--- config.mk ---
export PLATFORM = asap7
export DESIGN_NAME = cpstr_esc
export DESIGN_NICKNAME = d
export VERILOG_FILES = /design/src/rtl/cpstr_esc_pkg.sv /design/src/rtl/cpstr_esc.sv
export SDC_FILE = /design/constraint.sdc
export NUM_CORES = 1
export LEC_CHECK = 0
export ABC_AREA = 1
export BUFFER_PORTS_ARGS = -buffer_cell BUFx2_ASAP7_75t_R
export CORE_MARGIN = 2
export CORE_UTILIZATION = 25
export CORNER = BC
export CTS_BUF_LIST = BUFx4_ASAP7_75t_R BUFx8_ASAP7_75t_R
export DETAILED_ROUTE_END_ITERATION = 10
export GPL_TIMING_DRIVEN = 0
export PLACE_DENSITY = 0.55
export SLEW_MARGIN = 10
export SYNTH_ARGS = -nofsm -noshare
export SYNTH_HDL_FRONTEND = slang
export SYNTH_SLANG_ARGS = --single-unit
--- constraint.sdc ---
# times in ps, capacitances in fF
create_clock -name i_clk -period 200 [get_ports i_clk]
set_input_delay 40 -clock i_clk [delete_from_list [all_inputs] [get_ports i_clk]]
set_output_delay 40 -clock i_clk [all_outputs]
set_load 0.5 [all_outputs]
--- src/rtl/cpstr_esc_pkg.sv ---
// Control port shared definitions.
// Holds the escape byte value used by both the transmit-side escaper and the
// receive-side de-escaper, so the two ends of the link share one definition
// of the framing byte.
package cpstr_esc_pkg;

   // Default escape (framing) byte for the control port byte link.
   localparam logic [7:0] CP_ESC_CHAR = 8'd27;

endpackage : cpstr_esc_pkg

--- src/rtl/cpstr_esc.sv ---
// Control port stream escaper.
// Merges a main byte stream and an escape (control) byte stream into a single
// byte stream for the control port transmit link.
//   - Main bytes pass through unchanged; a main byte equal to ESC_CHAR is sent
//     twice (ESC_CHAR, ESC_CHAR).
//   - Each escape byte is sent as ESC_CHAR followed by the escape byte.
//   - An escape byte equal to ESC_CHAR cannot be encoded; it is consumed,
//     dropped, and flagged with a one-cycle o_esc_err pulse.
// Ports:
//   i_clk, i_rst               clock, synchronous active-high reset
//   i_data/i_valid/o_ready     main stream input (valid/ready)
//   i_esc_data/i_esc_valid/
//   o_esc_ready                escape stream input (strict priority)
//   o_data/o_valid/i_ready     merged output stream (registered)
//   o_esc_err                  dropped-escape pulse
module cpstr_esc
   import cpstr_esc_pkg::*;
#(
   parameter logic [7:0] ESC_CHAR = CP_ESC_CHAR
) (
   input  logic       i_clk,
   input  logic       i_rst,
   input  logic [7:0] i_data,
   input  logic       i_valid,
   output logic       o_ready,
   input  logic [7:0] i_esc_data,
   input  logic       i_esc_valid,
   output logic       o_esc_ready,
   output logic [7:0] o_data,
   output logic       o_valid,
   input  logic       i_ready,
   output logic       o_esc_err
);

   typedef enum logic [1:0] {
      ST_IDLE,
      ST_PREFIX,
      ST_BYTE
   } state_t;

   state_t     state_q, state_d;
   logic [7:0] hold_q,  hold_d;
   logic       err_q,   err_d;
   logic       can_acc;

   always_ff @(posedge i_clk) begin
      if (i_rst) begin
         state_q <= ST_IDLE;
         hold_q  <= '0;
         err_q   <= 1'b0;
      end else begin
         state_q <= state_d;
         hold_q  <= hold_d;
         err_q   <= err_d;
      end
   end

   // A new byte may enter when nothing is queued, or when the last byte of the
   // current output is leaving this cycle. ST_PREFIX never accepts, which keeps
   // each ESC_CHAR pair contiguous on the link.
   always_comb begin
      state_d = state_q;
      hold_d  = hold_q;
      err_d   = 1'b0;
      can_acc = (state_q == ST_IDLE) || ((state_q == ST_BYTE) && i_ready);

      case (state_q)
         ST_IDLE:   state_d = ST_IDLE;
         ST_PREFIX: if (i_ready) state_d = ST_BYTE;
         ST_BYTE:   if (i_ready) state_d = ST_IDLE;
         default:   state_d = ST_IDLE;
      endcase

      if (can_acc) begin
         if (i_esc_valid) begin
            if (i_esc_data == ESC_CHAR) begin
               err_d   = 1'b1;
               state_d = ST_IDLE;
            end else begin
               hold_d  = i_esc_data;
               state_d = ST_PREFIX;
            end
         end else if (i_valid) begin
            hold_d  = i_data;
            // A literal ESC_CHAR is doubled: the prefix state sends the first
            // copy, hold supplies the second.
            state_d = (i_data == ESC_CHAR) ? ST_PREFIX : ST_BYTE;
         end
      end
   end

   assign o_esc_ready = can_acc;
   assign o_ready     = can_acc && !i_esc_valid;
   assign o_valid     = (state_q != ST_IDLE);
   assign o_data      = (state_q == ST_PREFIX) ? ESC_CHAR : hold_q;
   assign o_esc_err   = err_q;

endmodule : cpstr_esc

==> run_results.csv, run 1 <==
group,metric,value,unit
sta,fin_skew,1.50,ps
critical_path,critPathKind,"in -> out",
sta,timing.final.crit_share,0.941,
logic_synthesis,synth-seq-area-share,0.261,
clocking,cts-root-buf,"BUFx4",
min_path,hold_depth,2,
place,port_buffers,32,
logic_synthesis,syn_area,12.3,sq um
layout,nets,165,
die,die_height,11.0,microns
critical_path,r2r_start,"state_q[0]$_SDFF_PP0_",
global_routing,grt_pass1_wl,462,microns
logic_synthesis,syn_area_per_cell,0.116,sq um
route,drcViolationCount,0,
critical_path,startpoint,"i_esc_valid",
logic_synthesis,ys_ff_latch,11,
clocking,max-clock-path-buffers,2,
min_path,hp-start,"i_rst",
critical_path,ff2ff_path_depth,8,
critical_path,critPathRequiredTime,160,ps
pwr,pwr_density_cell,17100,mW/mm^2
clocking,htree_levels,1,
layout,multi_input_area,7.87,sq um
place,gp_congestion,0.512,
layout,final_core_util,0.356,
logic_synthesis,syn_inst,106,
critical_path,reg2reg_to,"hold_q[5]$_SDFFE_PP0P_",
sta,fin_crit,188,ps
critical_path,path_max_fanout,10,
global_routing,grt_max_degree,11,
sta,rsz0062_at_grt,"no",
route,drt_iter0_drc,7,
die,core-area,46.7,sq um
route,wl_per_cell,1.35,microns
logic_synthesis,synth_cell_types,21,
sta,clock.fmax,5.32,GHz
global_routing,grt.overflow.total,0,
logic_synthesis,synth_warnings,1,
global_routing,grt_pass1_vias,947,
route,vias,874,
critical_path,cp-start-kind,"primary input",
die,rows,25,
sta,setup_slack,11.9,ps
clocking,path_clk_slew,12,ps
pwr,p_leak,9.69,nW
layout,stdcell_count,193,
clocking,cts_sinks,11,
route,via_per_inst,4.53,
sta,tightest_slew,63.1,ps
critical_path,cp_data_arrival_time,148,ps
die,die_w,11.0,microns
clocking,hold_buffers,0,
route,drtAntennaViolNets,0,
layout,seq_area,3.21,sq um
place,dp.cells,188,
layout,areaGrowthSynthToFinish,34.8,%
critical_path,crit_path_end_kind,"output pin",
layout,layout_common_cells,"BUFx2 (33), INVx1 (15), AND2x2 (14)",
place,post_dp_cell_area,16.1,sq um
critical_path,r2r_setup_slack,19,ps
place,dpl_worst_slack,10.2,ps
layout,stdcell_area,16.6,sq um
clocking,insertion_delay,36,ps
place,dp_hpwl,244,microns
layout,antennaDiodeCount,0,
clocking,cts_buffers,3,
sta,setup_viol,0,
status,outcome,"finished clean",
layout,final_common_cell,"BUFx2",
die,io_pins,33,
layout,drive_gt1_frac,0.503,
clocking,cts_tree,"done",
sta,slew_headroom,0.803,
flow_run,drv_cap,0,
route,routed_wirelength,260,microns
sta,finalHoldViolations,0,
route,firstDrtPassIters,2,
die,initial_core_util,0.264,
layout,nFillCells,250,
sta,tns,0,ps
pwr,vdd_ir_drop_max,2750,uV
min_path,hold_path_end,"state_q[0]$_SDFF_PP0_",
logic_synthesis,synth_fp_nets,127,
die,die_area,121,sq um
global_routing,grt_usage,0.0286,
sta,drv_slew,0,
min_path,hp-class,"in -> reg",
## cell usage after synthesis (all sizes together)
cell | count | area [sq um]
NOR2 | 14 | 1.69
AO21 | 5 | 0.437
AND4 | 1 | 0.102
AND2 | 15 | 1.37
BUF | 3 | 0.365
NAND2 | 12 | 1.11
OR2 | 1 | 0.0875
INV | 18 | 0.860
OAI21 | 10 | 1.17
DFFHQN | 11 | 3.21
AOI21 | 8 | 0.933
NAND3 | 1 | 0.160
OA21 | 4 | 0.408
AND3 | 1 | 0.0875
NOR3 | 2 | 0.321
## kinds of logic (layout without fill, tap and decap cells)
kind of cell | Yosys count | after routing | share of synthesized area
and+or+nand+nor | 47 | 47 | 0.400
buffers and inverters | 21 | 58 | 0.0995
DFF | 11 | 11 | 0.261
AOI/OAI and AO/OA | 27 | 27 | 0.239
## state kept, by name (all words and copies together), names as in the netlist
| name | count |
|---|---|
| o_esc_err | 1 |
| state_q | 2 |
| hold_q | 8 |
## what timing repair did
item / 4_1_cts / 5_1_grt
setup endpoints to repair: 0 / 1
resized for setup: 0 / 0
setup buffers: 0 / 1
## worst max-delay path by stage
stage,depth (start not counted),slack [ps],end
floorplan,7,34,hold_q[0]$_SDFFE_PP0P_
CTS,4,3,o_ready
finish,5,12,o_ready
global placement,5,11,o_ready
global route,5,6,o_ready
detailed placement,5,10,o_ready
## layout make-up
| cell class | count | area share |
|---|---|---|
| well taps | 50 | 0.0879 |
| flip-flops and latches | 11 | 0.193 |
| clock buffers | 4 | 0.0246 |
| plain buffers | 3 | 0.0220 |
| inverters | 18 | 0.0518 |
| repair buffers | 33 | 0.146 |
| multi-input cells | 74 | 0.475 |
## power breakdown
part	internal [mW]	switching, mW
combinational	0.0537	0.0567
sequential	0.0947	0.00469
clock	0.0474	0.0272
## routing by layer
layer  track usage  vias to the layer above  routed length, microns
M1               -                      403                       -
M2          0.0670                      415                     124
M3          0.0431                       43                      93
M4          0.0171                       13                      27
M5          0.0148                        0                      15
M6               0                        0                       0
M7               0                        -                       0
## worst max-delay path, cell delays in order
cell and delay (ps):
BUFx2 13, BUFx2 23, INVx1 34, AND2x2 24, BUFx2 13
## through the flow
stage,hold slack [ps],power [mW]
2_1_floorplan,34.7,0.182
3_3_place_gp,47.8,0.212
3_5_place_dp,48.1,0.213
4_1_cts,13.1,0.286
5_1_grt,12.8,0.296
6_report,12.9,0.284
Power figures use the tool's default switching activity.
==> inputs of run 2 (changes only) <==
Settings changed: MAX_ROUTING_LAYER set to M5, SLEW_MARGIN 10 to 40.
==> run_results.csv, run 2 (same netlist as run 1, synthesis figures left out) <==
group,metric,value,unit
route,firstDrtPassIters,2,
die,die_w,11.0,microns
critical_path,crit_path_end_kind,"output pin",
route,m3RoutedLength,92,microns
place,dp_hpwl,244,microns
pwr,total_power,0.285,mW
critical_path,cp-start-kind,"primary input",
layout,antennaDiodeCount,0,
place,dpl_worst_slack,10.2,ps
clocking,hold_buffers,0,
die,io_pins,33,
layout,final_common_cell,"BUFx2",
layout,max_flop_register,"hold_q",
sta,fin_crit,188,ps
place,gp_congestion,0.571,
clocking,cts_sinks,11,
die,die_height,11.0,microns
place,port_buffers,32,
critical_path,r2r_start,"state_q[0]$_SDFF_PP0_",
route,wirelength_m2,119,microns
clocking,cts-root-buf,"BUFx4",
die,rows,25,
layout,seq_area,3.21,sq um
global_routing,grt_max_degree,11,
clocking,cts_buffers,3,
critical_path,r2r_setup_slack,18,ps
route,via_per_inst,4.54,
place,dp.cells,188,
critical_path,crit_path_end,"o_ready",
critical_path,cp_data_arrival_time,148,ps
layout,drive_gt1_frac,0.503,
global_routing,grt.overflow.total,0,
sta,tightest_slew,63.3,ps
pwr,p_leak,9.69,nW
route,m4_length,32,microns
clocking,ctsResizeCount,0,
layout,nFillCells,250,
global_routing,grt_usage,0.0371,
flow_run,drv_cap,0,
layout,areaGrowthSynthToFinish,34.8,%
clocking,max-clock-path-buffers,2,
sta,timing.final.crit_share,0.941,
layout,multi_input_area,7.87,sq um
layout,layout_common_cells,"BUFx2 (33), INVx1 (15), AND2x2 (14)",
min_path,hold_depth,2,
critical_path,ff2ff_path_depth,8,
clocking,insertion_delay,36,ps
die,core-area,46.7,sq um
die,die_area,121,sq um
critical_path,critPathRequiredTime,160,ps
route,wl_per_cell,1.35,microns
route,vias,876,
critical_path,path_max_fanout,10,
min_path,hp-class,"in -> reg",
sta,rsz0062_at_grt,"no",
route,drtAntennaViolNets,0,
global_routing,grt_pass1_wl,456,microns
critical_path,startpoint,"i_esc_valid",
clocking,path_clk_slew,12,ps
sta,setup_viol,0,
pwr,vdd_ir_drop_max,2760,uV
global_routing,grt_pass1_vias,969,
sta,setup_slack,11.8,ps
layout,nets,165,
sta,tns,0,ps
clocking,htree_levels,1,
critical_path,critPathKind,"in -> out",
min_path,hp-start,"i_rst",
sta,slew_headroom,0.802,
sta,drv_slew,0,
pwr,pwr_density_cell,17200,mW/mm^2
critical_path,reg2reg_to,"hold_q[7]$_SDFFE_PP0P_",
sta,finalHoldViolations,0,
clocking,post-cts-setup-buffers,0,
status,outcome,"finished clean",
die,initial_core_util,0.264,
route,routed_wirelength,260,microns
sta,clock.fmax,5.31,GHz
clocking,cts_tree,"done",
layout,stdcell_count,193,
layout,largest_reg_flops,8,
sta,fin_skew,1.51,ps
route,drcViolationCount,0,
route,drt_iter0_drc,12,
## run 2: worst min path at each step
stage / endpoint / slack, ps
finish: state_q[0]$_SDFF_PP0_ / 13
global route: state_q[1]$_SDFF_PP0_ / 13
CTS: state_q[0]$_SDFF_PP0_ / 13
detailed placement: hold_q[3]$_SDFFE_PP0P_ / 48
global placement: hold_q[3]$_SDFFE_PP0P_ / 48
floorplan: state_q[0]$_SDFF_PP0_ / 35
## run 2: layout make-up
| type | count | area share |
|---|---|---|
| Buffer | 3 | 0.0220 |
| Clock buffer | 4 | 0.0246 |
| Inverter | 18 | 0.0518 |
| Multi-Input combinational cell | 74 | 0.475 |
| Sequential cell | 11 | 0.193 |
| Tap cell | 50 | 0.0879 |
| Timing Repair Buffer | 33 | 0.146 |
## run 2: through the flow
| step | area [sq um] | utilization | hold WS [ps] |
|---|---|---|---|
| after floorplan | 12.3 | - | 34.7 |
| after global placement | 16.1 | 0.345 | 47.8 |
| after detailed placement | 16.1 | 0.345 | 48.1 |
| after CTS | 16.5 | 0.354 | 13.1 |
| after global routing | 16.6 | 0.356 | 12.8 |
| final | 16.6 | 0.356 | 12.9 |
## run 2: power breakdown
group          total [mW]  internal (mW)  switching [mW]  leakage, nW
Combinational       0.110         0.0537          0.0567         7.62
Sequential         0.0994         0.0947         0.00469         1.77
Clock              0.0748         0.0474          0.0273        0.304
Total               0.285          0.196          0.0887         9.69
## run 2: layer usage
metal	share of wire	track usage
M2	0.46	0.0641
M3	0.35	0.0428
M4	0.12	0.0197
M5	0.062	0.0155
M6	0	-
M7	0	-
## run 2: worst max-delay path: stages
cell and delay [ps]:
BUFx2 13, BUFx2 23, INVx1 34, AND2x2 24, BUFx2 13
